--- config.mk ---
export PLATFORM = asap7
export DESIGN_NAME = piso_tx
export DESIGN_NICKNAME = d
export VERILOG_FILES = /design/src/rtl/piso_pkg.sv /design/src/rtl/piso_tx.sv
export SDC_FILE = /design/constraint.sdc
export NUM_CORES = 1
export LEC_CHECK = 0
export BUFFER_PORTS_ARGS = -buffer_cell BUFx2_ASAP7_75t_R
export CAP_MARGIN = 5
export CORE_MARGIN = 1.2
export CORE_UTILIZATION = 30
export CORNER = TC
export DETAILED_ROUTE_END_ITERATION = 8
export GPL_TIMING_DRIVEN = 0
export SETUP_SLACK_MARGIN = 2.0
export SKIP_LAST_GASP = 1
export SYNTH_ARGS = -nofsm -noshare
export SYNTH_HDL_FRONTEND = slang
export SYNTH_SLANG_ARGS = --single-unit
--- constraint.sdc ---
# times in ps, capacitances in fF
create_clock -name clk -period 180 [get_ports clk]
set_input_delay 0 -clock clk [delete_from_list [all_inputs] [get_ports clk]]
set_output_delay 0 -clock clk [all_outputs]
set_load 10 [all_outputs]
--- src/rtl/piso_pkg.sv ---
// Shared state encoding for the parallel-in/serial-out transmitter.
package piso_pkg;

    localparam logic [1:0] ST_IDLE   = 2'd0;
    localparam logic [1:0] ST_SHIFT  = 2'd1;
    localparam logic [1:0] ST_PARITY = 2'd2;

endpackage

--- src/rtl/piso_tx.sv ---
// Parallel-in, serial-out transmitter, MSB first, valid/ready load handshake.
// Optional trailing even-parity bit when PISO_TX_PARITY_EN is defined.
module piso_tx
    import piso_pkg::*;
#(
    parameter int N = 4
) (
    input  logic         clk,
    input  logic         rst,
    input  logic         load_valid,
    output logic         load_ready,
    input  logic [N-1:0] D,
    output logic         sdo,
    output logic         sdo_valid,
    output logic         sdo_last,
    output logic         busy
);

    localparam int CNT_W = $clog2(N + 1);
    localparam logic [CNT_W-1:0] LAST_CNT = CNT_W'(N - 1);
    localparam logic [CNT_W-1:0] CNT_ONE  = CNT_W'(1);

`ifdef PISO_TX_PARITY_EN
    localparam logic PARITY_EN = 1'b1;
`else
    localparam logic PARITY_EN = 1'b0;
`endif

    function automatic logic even_parity(input logic [N-1:0] word);
        return ^word;
    endfunction

    logic [1:0]       state_r;
    logic [1:0]       state_nx_s;
    logic [N-1:0]     shift_r;
    logic [N-1:0]     shift_nx_s;
    logic [CNT_W-1:0] cnt_r;
    logic [CNT_W-1:0] cnt_nx_s;
    logic             last_bit_s;
    logic             accept_s;
`ifdef PISO_TX_PARITY_EN
    logic             parity_r;
    logic             parity_nx_s;
`endif

    assign last_bit_s = (cnt_r == LAST_CNT);
    assign accept_s   = load_valid & load_ready;

    // Output decode: every output comes from state registers only, never from D.
    always_comb begin
        load_ready = 1'b0;
        sdo        = 1'b0;
        sdo_valid  = 1'b0;
        sdo_last   = 1'b0;
        busy       = 1'b0;
        case (state_r)
            ST_IDLE: begin
                load_ready = 1'b1;
            end
            ST_SHIFT: begin
                sdo       = shift_r[N-1];
                sdo_valid = 1'b1;
                busy      = 1'b1;
                if (last_bit_s) begin
                    sdo_last   = ~PARITY_EN;
                    load_ready = ~PARITY_EN;
                end else begin
                    sdo_last   = 1'b0;
                    load_ready = 1'b0;
                end
            end
`ifdef PISO_TX_PARITY_EN
            ST_PARITY: begin
                sdo        = parity_r;
                sdo_valid  = 1'b1;
                sdo_last   = 1'b1;
                load_ready = 1'b1;
                busy       = 1'b1;
            end
`endif
            default: begin
                load_ready = 1'b0;
            end
        endcase
    end

    // Next-state logic for FSM, shift register, bit counter and parity.
    always_comb begin
        state_nx_s  = state_r;
        shift_nx_s  = shift_r;
        cnt_nx_s    = cnt_r;
`ifdef PISO_TX_PARITY_EN
        parity_nx_s = parity_r;
`endif
        case (state_r)
            ST_IDLE: begin
                if (accept_s) begin
                    state_nx_s  = ST_SHIFT;
                    shift_nx_s  = D;
                    cnt_nx_s    = '0;
`ifdef PISO_TX_PARITY_EN
                    parity_nx_s = even_parity(D);
`endif
                end else begin
                    state_nx_s = ST_IDLE;
                end
            end
            ST_SHIFT: begin
                if (last_bit_s) begin
`ifdef PISO_TX_PARITY_EN
                    state_nx_s = ST_PARITY;
                    shift_nx_s = {shift_r[N-2:0], 1'b0};
                    cnt_nx_s   = '0;
`else
                    // Reload on the final bit keeps frames back-to-back with no bubble.
                    if (accept_s) begin
                        state_nx_s = ST_SHIFT;
                        shift_nx_s = D;
                        cnt_nx_s   = '0;
                    end else begin
                        state_nx_s = ST_IDLE;
                        shift_nx_s = {shift_r[N-2:0], 1'b0};
                        cnt_nx_s   = '0;
                    end
`endif
                end else begin
                    shift_nx_s = {shift_r[N-2:0], 1'b0};
                    cnt_nx_s   = cnt_r + CNT_ONE;
                end
            end
`ifdef PISO_TX_PARITY_EN
            ST_PARITY: begin
                if (accept_s) begin
                    state_nx_s  = ST_SHIFT;
                    shift_nx_s  = D;
                    cnt_nx_s    = '0;
                    parity_nx_s = even_parity(D);
                end else begin
                    state_nx_s  = ST_IDLE;
                end
            end
`endif
            default: begin
                state_nx_s = ST_IDLE;
                shift_nx_s = '0;
                cnt_nx_s   = '0;
            end
        endcase
    end

    // State registers with asynchronous active-high reset.
    always_ff @(posedge clk or posedge rst) begin
        if (rst) begin
            state_r <= ST_IDLE;
            shift_r <= '0;
            cnt_r   <= '0;
        end else begin
            state_r <= state_nx_s;
            shift_r <= shift_nx_s;
            cnt_r   <= cnt_nx_s;
        end
    end

`ifdef PISO_TX_PARITY_EN
    // Parity bit captured alongside the data word.
    always_ff @(posedge clk or posedge rst) begin
        if (rst) begin
            parity_r <= 1'b0;
        end else begin
            parity_r <= parity_nx_s;
        end
    end
`endif

endmodule

### Yosys cells after proc, flatten, opt, wreduce, memory -nomap -nowiden

Cells that the tools add are included.

* flip-flop bits (word level): 9
* bits in latches: 0
* memory bits (writable): 0
* bits in read-only memories: 0
* input port bits: 7
* output and inout bits: 5
* word-level logic and storage cells: 25
* memories kept: 0

* add/subtract/negate cells: 1
* multiply operators: 0
* div/mod/pow operators: 0
* magnitude comparators: 0
* equal/unequal tests: 4
* shifts and indexed selects: 0
* mux-type cells: 15
* bitwise logic cells: 1
* reductions and logical operators: 1

Operator list (number)
* two-way mux 4 bit: 3
* one-hot mux 4 bit (2 select lines): 1
* two-way mux 3 bit: 2
* one-hot mux 3 bit (2 select lines): 1
* two-way mux 1 bit: 5
* inequality test 2 bit, second input constant: 2
* one-hot mux 2 bit (2 select lines): 1
* adder 3 x 1 -> 3 bit, second input constant: 1
* equality test 3 x 2 -> 1 bit, second input constant: 1
* equality test 2 x 1 -> 1 bit, second input constant: 1
* logical NOT 2 bit: 1
* two-way mux 2 bit: 1
* one-hot mux 1 bit (2 select lines): 1
* bitwise AND 1 bit: 1

### Logic depth before layout (Yosys ltp)

Gate-level depths: netlist of run 1.

* word-level depth: 7
* mapped depth: 4
* gate-level depth less buffers: 3

### Worst setup path after synthesis of run 1

OpenSTA, ideal clock, no wires.

* kind: register -> register
* from: reg cnt_r[0]
* to: reg shift_r[1]
* library setup time: 21.3 ps
* arrival time: 167.6 ps
* data required time: 158.7 ps
* slack: -8.8 ps
* cell stages (with the launch flop): 5
* path buffers: 1
* period minus slack after synthesis: 188.8 ps
* path through: DFFASRHQNx1 NOR2x1 AO21x1 BUFx6f AO221x1

* cells in the longest elaborated chain, start to end: 7
* elaborated cells between the ends (all ways): 8
* classes of those cells: 2 x eq/ne; 5 x mux; 1 x bitwise

Ends and longest elaborated chain
* from (decl): RTL line piso_tx.sv:37 `logic [CNT_W-1:0] cnt_r;`
* from (signal assigned): RTL line piso_tx.sv:160 `cnt_r <= cnt_nx_s;`
* equality test 3 x 2 -> 1 bit (*): RTL line piso_tx.sv:46 `assign last_bit_s = (cnt_r == LAST_CNT);`
* two-way mux 1 bit (*): RTL line piso_tx.sv:64 `if (last_bit_s) begin`
* one-hot mux 1 bit (2 select lines) (*): RTL line piso_tx.sv:56 `case (state_r)`
* via load_ready: RTL line piso_tx.sv:11 `output logic load_ready,`
* bitwise AND 1 bit (*): RTL line piso_tx.sv:47 `assign accept_s = load_valid & load_ready;`
* two-way mux 4 bit: RTL line piso_tx.sv:116 `if (accept_s) begin`
* two-way mux 4 bit: RTL line piso_tx.sv:109 `if (last_bit_s) begin`
* one-hot mux 4 bit (2 select lines): RTL line piso_tx.sv:95 `case (state_r)`
* to (signal assigned): RTL line piso_tx.sv:159 `shift_r <= shift_nx_s;`
* to (decl): RTL line piso_tx.sv:35 `logic [N-1:0] shift_r;`

Mark *: on every way through the listed nets, which the timed path passes. The rest lies on a longest branch.
A chain may end at the register's enable or synchronous reset.

### Worst setup path after layout of run 1

* from: reg state_r[0]
* to: out load_ready

* cells in the longest elaborated chain, start to end: 2
* elaborated cells between the ends (all ways): 3
* classes of those cells: 1 x eq/ne; 1 x mux; 1 x reduce/logical

Ends and longest elaborated chain
* from (decl): RTL line piso_tx.sv:33 `logic [1:0] state_r;`
* from (signal assigned): RTL line piso_tx.sv:158 `state_r <= state_nx_s;`
* equality test 2 x 1 -> 1 bit or logical NOT 2 bit (tied branches): RTL line piso_tx.sv:56
* one-hot mux 1 bit (2 select lines) (*): RTL line piso_tx.sv:56
* to (decl): RTL line piso_tx.sv:11

Every way passes the cells marked *; elsewhere a longest branch is shown, timed or not.

==> results.yml, run 1 <==
power_and_ir_drop:
  p_leak_nw: 8.31
  p_per_area_nw_per_um2: 37000
  power_switching_mw: 0.157
  p_int_mw: 0.227
  share_comb_of_total_power: 0.699
  ir_drop_mv: 9.79
  power_mw: 0.385
  clkPwrFrac: 0.086
  seqPwrFrac: 0.215
  p_sw_frac: 0.409
clock_network:
  htreeDepth: 1
  path_clk_slew_ps: 14
  insertion_delay_ps: 37
  cts_buffers: 3
  cts_max_path_buffers: 2
  cts_tree: "built"
  clockRootBuffer: "BUFx2"
  cts_sinks: 8
floorplan:
  dieArea_sq_um: 50.2
  die_w_um: 7.09
  die_h_um: 7.09
  num_rows: 16
  io_pins: 12
  core_sq_um: 20.1
  initial_core_util: 0.328
route:
  drt_iter0_drc: 19
  dr_wl_m4_um: 8
  wl_m2_um: 49
  vias_per_cell: 4.67
  dr.max_layer_used: "M5"
  drtPass1Iterations: 2
  m3WireLength_um: 60
  drtAntennaViolNets: 0
  routed_wl_um: 126
  wl_per_cell_um: 1.13
  drc: 0
  vias: 523
worst_setup_path:
  critPathLaunch: "state_r[0]"
  critPathKind: "register to output port"
  critical_path.endpoint_type: "output port"
  cp.arrival_ps: 188
  crit_fanout: 5
  crit_required_ps: 180
  r2r-start: "state_r[0]"
  cp-start-kind: "register"
sta:
  setup_viol: 6
  finalMaxSlewViolations: 0
  final_hold_viol_count: 0
  worst_pin_slew_ps: 70.9
  rsz0062_at_grt: "yes"
  setup_tns_ps: -26.8
  clock-skew-final_ps: 1.82
  post-route-period-util: 1.05
  maxSlewHeadroom: 0.778
  fin_ws_ps: -8.18
  fmax_mhz: 5310
  post-route-min-period_ps: 188
cells_and_area:
  diodes: 0
  area_growth_pct: 57.5
  final_core_util: 0.517
  drive_gt1_frac: 0.550
  layout_commonest_cell: "BUFx2"
  final_cell_mix: "15 x BUFx2, 8 x DFFASRHQNx1, 8 x TIEHIx1, 7 x INVx1, 7 x BUFx3"
  nets: 89
  final_area_sq_um: 10.4
global_routing:
  grt_pass1_wl_um: 226
  grt_use_total: 0.0365
  grt_start_max_net_pins: 9
  gr-total-overflow: 0
  grt_pass1_vias: 568
placed_design:
  globalplace.congestion: 0.446
  post-dp-hpwl_um: 94
  placed_area_sq_um: 8.63
  portBuffers: 11
logic_synthesis:
  synthArstFlopShare: 1.00
  synth_comb_area_leader: "compound AO/OA/AOI/OAI gates"
  synth-seq-area-share: 0.460
  syn_area_sq_um: 6.59
  synthAdderAreaFrac: 0
  synth_compound_area_frac: 0.197
  synth-xor-area-share: 0.0243
  synth_simple_gate_area_share: 0.186
  synth_warnings: 1
  yosysUniqueCellTypes: 19
  synth_seq_cells: 8
  syn_area_per_cell_sq_um: 0.140
  ys.flop_type: "DFFASRHQNx1"
  netlist_instances: 47
min_path:
  min-delay-start: "D[2]"
  hp-class: "input port to register"
run:
  maxCapViolations: 0
outcome:
  status: "complete, but fails checks"
  violations: "setup timing"
per-layer routing:
metal | GRT usage | up-vias
M1 | - | 211
M2 | 0.0726 | 284
M3 | 0.0659 | 19
M4 | 0.0275 | 9
M5 | 0.0145 | 0
M6 | 0 | 0
M7 | 0 | -
worst paths after layout:
kind                            depth (start not counted)  slack [ps]         end
worst max-delay path                                    4          -8  load_ready
worst min-delay path                                    3           4  shift_r[2]
worst max register to register                          5          -5  shift_r[0]
worst min register to register                          2          74  shift_r[0]
max in group asynchronous                               4         151  shift_r[2]
min in group asynchronous                               4          10    cnt_r[1]
logic make-up after synthesis:
kind of cell,Yosys count
and+or+nand+nor,14
buffers and inverters,12
AOI/OAI and AO/OA,11
DFF,8
xor gates and xnor gates,1
other,1
power by group through the flow:
stage	logic, mW	registers [mW]	clock network (mW)
2_1_floorplan	0.161	0.0866	0
4_1_cts	0.264	0.0820	0.0339
5_1_grt	0.279	0.0844	0.0358
3_3_place_gp	0.188	0.0874	0
3_5_place_dp	0.189	0.0880	0
6_report	0.269	0.0828	0.0330
what timing repair did:
item	CTS	global route
hold buffers	4	0
hold endpoints to repair	11	0
pin swaps	2	2
setup buffers	9	0
gates resized for setup	9	6
setup endpoints to repair	7	11
cell type report:
| class | instances | area, sq um |
|---|---|---|
| plain buffers | 3 | 0.365 |
| inverters | 9 | 0.481 |
| flip-flops and latches | 8 | 3.03 |
| repair buffers | 23 | 2.26 |
| clock buffers | 3 | 0.219 |
| tie cells | 8 | 0.350 |
| well taps | 32 | 0.933 |
| fillers | 124 | 9.68 |
| multi-input cells | 26 | 2.74 |
registers in the layout, indices dropped and copies added (netlist names):
| name | cells |
|---|---|
| cnt_r | 3 |
| state_r | 1 |
| shift_r | 4 |
worst max-delay path, stage by stage, from the launching register on:
cell,delay [ps]
DFFASRHQNx1,60
BUFx6f,25
AO21x1,25
BUFx6f,21
BUFx12f,20
per-stage QoR:
| step | setup slack (ps) | hold slack (ps) | instances |
|---|---|---|---|
| floorplan | -7.13 | -4.42 | 54 |
| CTS | -8.98 | 4.00 | 113 |
| finish | -8.18 | 3.94 | 112 |
| global route | -14.8 | 3.74 | 112 |
| global placement | -2.38 | 16.6 | 97 |
| detailed placement | -3.26 | 17.8 | 97 |
cells in the mapped netlist, drive strengths merged (2+ instances only):
library cell | n | area, sq um
OA211 | 3 | 0.350
AO21 | 2 | 0.175
NOR2 | 2 | 0.175
INV | 9 | 0.467
AND2 | 6 | 0.525
AO221 | 3 | 0.437
NAND2 | 2 | 0.175
DFFASRHQN | 8 | 3.03
BUF | 3 | 0.365
AND3 | 2 | 0.175
(Power assumes the default switching activity.)
==> run 2: changes to the inputs <==
--- a/config.mk
+++ b/config.mk
@@ -5,13 +5,15 @@
 export SDC_FILE = /design/constraint.sdc
 export NUM_CORES = 1
 export LEC_CHECK = 0
+export ABC_CLOCK_PERIOD_IN_PS = 180
 export BUFFER_PORTS_ARGS = -buffer_cell BUFx2_ASAP7_75t_R
 export CAP_MARGIN = 5
 export CORE_MARGIN = 1.2
-export CORE_UTILIZATION = 30
+export CORE_UTILIZATION = 40
 export CORNER = TC
 export DETAILED_ROUTE_END_ITERATION = 8
 export GPL_TIMING_DRIVEN = 0
+export PLACE_DENSITY = 0.66
 export SETUP_SLACK_MARGIN = 2.0
 export SKIP_LAST_GASP = 1
 export SYNTH_ARGS = -nofsm -noshare
==> run 2 against run 1 <==
Effect of this change:
- the run still ends with setup timing unresolved
- largest power group unchanged
- sequential cell count is the same
- total power grew 4.2%
- worst hold slack lost 0.77 ps
- largest cell class unchanged
- non-clock buffer count grew 3
- global-route usage grew 0.53 points
- critical path depth is the same
- clock-buffer cell count is the same
- critical path type unchanged
==> results.yml, run 2 (synthesis results as in run 1) <==
sta:
  clock-skew-final_ps: 1.70
  post-route-min-period_ps: 189
  finalMaxSlewViolations: 0
  whs_ps: 3.17
  maxSlewHeadroom: 0.788
  fin_ws_ps: -8.73
  post-route-period-util: 1.05
  rsz0062_at_grt: "yes"
  worst_pin_slew_ps: 67.8
  final_hold_viol_count: 0
  setup_viol: 6
  setup_tns_ps: -33.5
  fmax_mhz: 5300
worst_setup_path:
  crit_chain: "BUFx6f > AO21x1 > BUFx6f > BUFx12f"
  crit_fanout: 4
  slowest_stage: "DFFASRHQNx1"
  worstRegToRegCells: 5
  slowest_delay_ps: 60
  rrSetupSlack_ps: -8
  crit_required_ps: 180
  timing.rr.end: "shift_r[1]"
  r2r-start: "cnt_r[0]"
  cp-start-kind: "register"
  critPathKind: "register to output port"
  cp.arrival_ps: 189
  critical_path.endpoint_type: "output port"
  crit_top_cell: "BUFx6f"
power_and_ir_drop:
  p_sw_frac: 0.401
  share_comb_of_total_power: 0.708
  clkPwrFrac: 0.085
  power_mw: 0.401
  seqPwrFrac: 0.207
  power_switching_mw: 0.161
  ir_drop_mv: 7.58
  p_per_area_nw_per_um2: 38100
  p_int_mw: 0.240
  p_leak_nw: 8.71
cells_and_area:
  largest_reg_flops: 4
  nets: 92
  drive_gt1_frac: 0.554
  largest_register: "shift_r"
  diodes: 0
  area_growth_pct: 59.7
  final_area_sq_um: 10.5
  fill_cells: 77
  final_cell_mix: "14 x BUFx2, 11 x BUFx3, 8 x INVx1, 8 x DFFASRHQNx1, 8 x TIEHIx1"
  top_regs: "shift_r (4), cnt_r (3), state_r (1)"
  layout_commonest_cell: "BUFx2"
floorplan:
  dieArea_sq_um: 41.7
  die_w_um: 6.46
  num_rows: 14
  initial_core_util: 0.436
  die_h_um: 6.46
  io_pins: 12
  core_sq_um: 15.1
global_routing:
  grt_start_max_net_pins: 9
  grt_pass1_vias: 515
  grt_pass1_wl_um: 218
  grt_use_total: 0.0419
  gr-total-overflow: 0
route:
  drc: 0
  drtAntennaViolNets: 0
  routed_wl_um: 129
  drtPass1Iterations: 4
  vias: 517
  drt_iter0_drc: 16
  dr_wl_m4_um: 10
  wl_m2_um: 49
  vias_per_cell: 4.66
  m3WireLength_um: 63
  wl_per_cell_um: 1.16
clock_network:
  clockRootBuffer: "BUFx2"
  insertion_delay_ps: 37
  path_clk_slew_ps: 15
  htreeDepth: 1
  cts_max_path_buffers: 2
  cts_tree: "built"
  cts_sinks: 8
  cts_buffers: 3
run:
  maxCapViolations: 0
min_path:
  whs_endpoint: "shift_r[2]"
  hold-path-cell-count: 3
  hp-class: "input port to register"
  min-delay-start: "D[2]"
placed_design:
  placed_area_sq_um: 8.51
  portBuffers: 11
  globalplace.congestion: 0.469
  post-dp-hpwl_um: 86.5
outcome:
  status: "complete, but fails checks"
  violations: "setup timing"
## run 2: changes by cell type in the layout (fill, tap and decap cells not counted), sizes merged
cell  previous run  this run
BUF             29        32
## run 2: power groups by stage
stage	clock network (mW)	registers, mW	logic, mW
global route	0.0369	0.0841	0.294
detailed placement	0	0.0881	0.188
global placement	0	0.0877	0.188
CTS	0.0347	0.0817	0.254
floorplan	0	0.0866	0.161
finish	0.0342	0.0829	0.284
## run 2: area by class of cell
type	count	area, sq um	area share
Sequential cell	8	3.03	0.288
Buffer	3	0.379	0.0360
Clock buffer	3	0.219	0.0208
Inverter	9	0.467	0.0443
Tap cell	28	0.816	0.0776
Timing Repair Buffer	26	2.52	0.240
Multi-Input combinational cell	26	2.74	0.260
Tie cell	8	0.350	0.0332
## run 2: worst max-delay path by stage
stage	startpoint	end	slack, ps
final	state_r[0]	load_ready	-9
after global routing	state_r[0]	load_ready	-16
after CTS	state_r[0]	load_ready	-11
after detailed placement	cnt_r[0]	shift_r[1]	-6
after global placement	cnt_r[0]	shift_r[1]	-6
after floorplan	cnt_r[0]	shift_r[1]	-7
## run 2: per-stage QoR
step,utilization,setup WS [ps],instances
finish,0.697,-8.73,111
global route,0.697,-15.8,111
CTS,0.661,-11.1,107
detailed placement,0.564,-5.93,93
global placement,0.564,-5.55,93
floorplan,-,-7.13,54
## run 2: worst max-delay path: cells and delay by family (launching register included)
family          cells  cell delay, ps
buf+inv             3              65
flops               1              60
compound gates      1              25
## run 2: routing by layer
| layer | vias up | share of wire | GRT usage |
|---|---|---|---|
| M2 | 268 | 0.38 | 0.0879 |
| M5 | 0 | 0.047 | 0.0185 |
| M1 | 217 | - | - |
| M4 | 8 | 0.078 | 0.0240 |
| M7 | - | 0 | 0 |
| M3 | 24 | 0.49 | 0.0766 |
| M6 | 0 | 0 | 0 |
## run 2: repair_timing
item	CTS	global route
endpoints found under the setup margin	7	8
setup buffers	7	4
gates resized for setup	11	4
hold buffers	4	0
hold endpoints to repair	11	0
pin swaps	1	1
==> run 3: changes to the inputs <==
--- a/config.mk
+++ b/config.mk
@@ -5,16 +5,18 @@
 export SDC_FILE = /design/constraint.sdc
 export NUM_CORES = 1
 export LEC_CHECK = 0
+export ABC_AREA = 1
 export ABC_CLOCK_PERIOD_IN_PS = 180
 export BUFFER_PORTS_ARGS = -buffer_cell BUFx2_ASAP7_75t_R
 export CAP_MARGIN = 5
 export CORE_MARGIN = 1.2
 export CORE_UTILIZATION = 40
 export CORNER = TC
+export CTS_BUF_LIST = BUFx4_ASAP7_75t_R BUFx8_ASAP7_75t_R BUFx16f_ASAP7_75t_R
 export DETAILED_ROUTE_END_ITERATION = 8
 export GPL_TIMING_DRIVEN = 0
-export PLACE_DENSITY = 0.66
-export SETUP_SLACK_MARGIN = 2.0
+export PLACE_DENSITY = 0.65
+export SETUP_SLACK_MARGIN = 15.0
 export SKIP_LAST_GASP = 1
 export SYNTH_ARGS = -nofsm -noshare
 export SYNTH_HDL_FRONTEND = slang
==> run 3 against run 2 <==
Effect of this change:
- the flow still finishes with violations (setup timing)
- total power grew 15%
- via count grew 11%
- critical path depth did not move
- sequential share of layout area down 3.1 points
- first-iteration DRC count fell by 25%
- area after synthesis increased by 3.8%
- maximum frequency down 3.7%
- highest routed layer unchanged
==> results.yml, run 3 <==
logic_synthesis:
  synth_commonest_cells: "8 x AOI21x1, 8 x DFFASRHQNx1, 7 x INVx1"
  synth-seq-area-share: 0.443
  yosysUniqueCellTypes: 17
  synth_warnings: 1
  synthArstFlopShare: 1.00
  synth_seq_cells: 8
  ys.flop_type: "DFFASRHQNx1"
  syn_area_sq_um: 6.84
  syn_area_per_cell_sq_um: 0.140
  netlist_instances: 49
  yosys.area.top_type_share: 0.443
  yosys.area.top_type: "DFFASRHQNx1"
  synth_area_leaders: "DFFASRHQNx1 44%, AOI21x1 14%, OAI21x1 6.8%"
sta:
  setup_viol: 9
  finalMaxSlewViolations: 0
  post-route-period-util: 1.09
  fin_ws_ps: -16.0
  clock-skew-final_ps: 0.921
  rsz0062_at_grt: "yes"
  fmax_mhz: 5100
  maxSlewHeadroom: 0.775
  final_hold_viol_count: 0
  worst_pin_slew_ps: 72.0
  post-route-min-period_ps: 196
placed_design:
  portBuffers: 11
  dp.cells: 95
  globalplace.congestion: 0.466
  post-dp-hpwl_um: 92.1
clock_network:
  cts_tree: "built"
  insertion_delay_ps: 46
  clockRootBuffer: "BUFx4"
  cts_sinks: 8
  cts_buffers: 3
  cts_max_path_buffers: 2
  path_clk_slew_ps: 13
  htreeDepth: 1
floorplan:
  dieArea_sq_um: 42.7
  die_h_um: 6.53
  initial_core_util: 0.447
  io_pins: 12
  num_rows: 14
  die_w_um: 6.53
  core_sq_um: 15.3
route:
  drtPass1Iterations: 2
  drtAntennaViolNets: 0
  drt_iter0_drc: 12
  drc: 0
  routed_wl_um: 145
  wl_per_cell_um: 1.22
  vias: 576
  vias_per_cell: 4.84
worst_setup_path:
  cp-start-kind: "register"
  worstRegToRegCells: 6
  timing.rr.end: "shift_r[3]"
  critPathKind: "register to output port"
  crit_end: "sdo_last"
  cp.arrival_ps: 196
  rrSetupSlack_ps: -12
  critPathLaunch: "cnt_r[1]"
  crit_required_ps: 180
  critical_path.endpoint_type: "output port"
  r2r-start: "state_r[0]"
  crit_fanout: 3
outcome:
  violations: "setup timing"
  status: "complete, but fails checks"
min_path:
  hp-class: "input port to asynchronous set/reset pin"
cells_and_area:
  top_regs: "shift_r (4), cnt_r (3), state_r (1)"
  drive_gt1_frac: 0.516
  fin_cells: 119
  final_cell_mix: "16 x BUFx2, 9 x BUFx3, 8 x AOI21x1, 8 x DFFASRHQNx1, 8 x TIEHIx1"
  layout_commonest_cell: "BUFx2"
  largest_reg_flops: 4
  diodes: 0
  area_growth_pct: 72.7
  largest_register: "shift_r"
  nets: 100
power_and_ir_drop:
  ir_drop_mv: 10.8
  p_leak_nw: 10.3
  p_per_area_nw_per_um2: 38900
  power_mw: 0.459
global_routing:
  grt_start_max_net_pins: 9
  grt_use_total: 0.0510
  grt_pass1_wl_um: 263
  grt_pass1_vias: 604
  gr-total-overflow: 0
run:
  maxCapViolations: 0
-- run 3: cell types whose count changed after synthesis, moves of 2 or more --
cell and delta:
AOI21x1 +8, AND2x2 -5, AO221x1 -3, NOR2x1 +3, OA211x2 -3, OAI21x1 +3, NOR2x2 +2
-- run 3: per-stage QoR --
stage | setup WS, ps | hold slack, ps | TNS [ps] | cell area (sq um) | util
after floorplan | -10.9 | -4.42 | -26.1 | 7.20 | -
after global placement | -11.3 | 17.6 | -34.4 | 8.82 | 0.576
after detailed placement | -11.6 | 17.8 | -35.1 | 8.82 | 0.576
after CTS | -15.5 | 1.43 | -77.2 | 11.8 | 0.770
after global routing | -23.5 | 5.03 | -149 | 11.8 | 0.771
final | -16.0 | 4.02 | -82.0 | 11.8 | 0.771
-- run 3: cell type report --
type	count	area, sq um
Inverter	9	0.481
Clock buffer	3	0.306
Multi-Input combinational cell	29	3.21
Tie cell	8	0.350
Fill cell	70	3.50
Timing Repair Buffer	32	3.32
Tap cell	28	0.816
Buffer	2	0.292
Sequential cell	8	3.03
-- run 3: power breakdown --
part           leakage (nW)  switching, mW  total (mW)  internal, mW
clock                 0.358         0.0177      0.0474        0.0298
combinational          8.58          0.166       0.321         0.154
sequential             1.34         0.0153      0.0909        0.0756
total                  10.3          0.199       0.459         0.259
-- run 3: how the worst min path moves through the flow --
stage | cells past startpoint | from | to
after floorplan | 1 | rst | cnt_r[0]
after CTS | 4 | rst | shift_r[1]
after detailed placement | 2 | rst | cnt_r[0]
after global placement | 2 | rst | cnt_r[0]
after global routing | 4 | rst | shift_r[1]
final | 4 | rst | shift_r[1]
-- run 3: cell families (layout without fill, tap and decap cells) --
group / count (synthesis) / after routing / synth area share
AOI/OAI and AO/OA: 16 / 16 / 0.269
and+or+nand+nor: 13 / 13 / 0.183
buffers and inverters: 11 / 46 / 0.0981
DFF: 8 / 8 / 0.443
other: 1 / 8 / 0.00640
-- run 3: timing repair --
item                                    CTS  global route
pin swaps                                 2             1
hold buffers                             10             0
endpoints found under the setup margin   10            13
setup buffers                            11             0
endpoints found under the hold margin    13             0
resized for setup                        24             1
-- run 3: metal layers --
| layer | global-route usage | vias to the layer above | share of wire | routed length (um) |
|---|---|---|---|---|
| M1 | - | 231 | - | - |
| M2 | 0.106 | 308 | 0.40 | 58 |
| M3 | 0.0936 | 26 | 0.46 | 67 |
| M4 | 0.0180 | 11 | 0.069 | 10 |
| M5 | 0.0328 | 0 | 0.062 | 9 |
| M6 | 0 | 0 | 0 | 0 |
| M7 | 0 | - | 0 | 0 |
-- run 3: worst max-delay path: stages, from the launching register on --
cell         delay, ps
DFFASRHQNx1         68
NOR2x2              21
NAND2x2             19
NOR2x1              16
BUFx6f              24
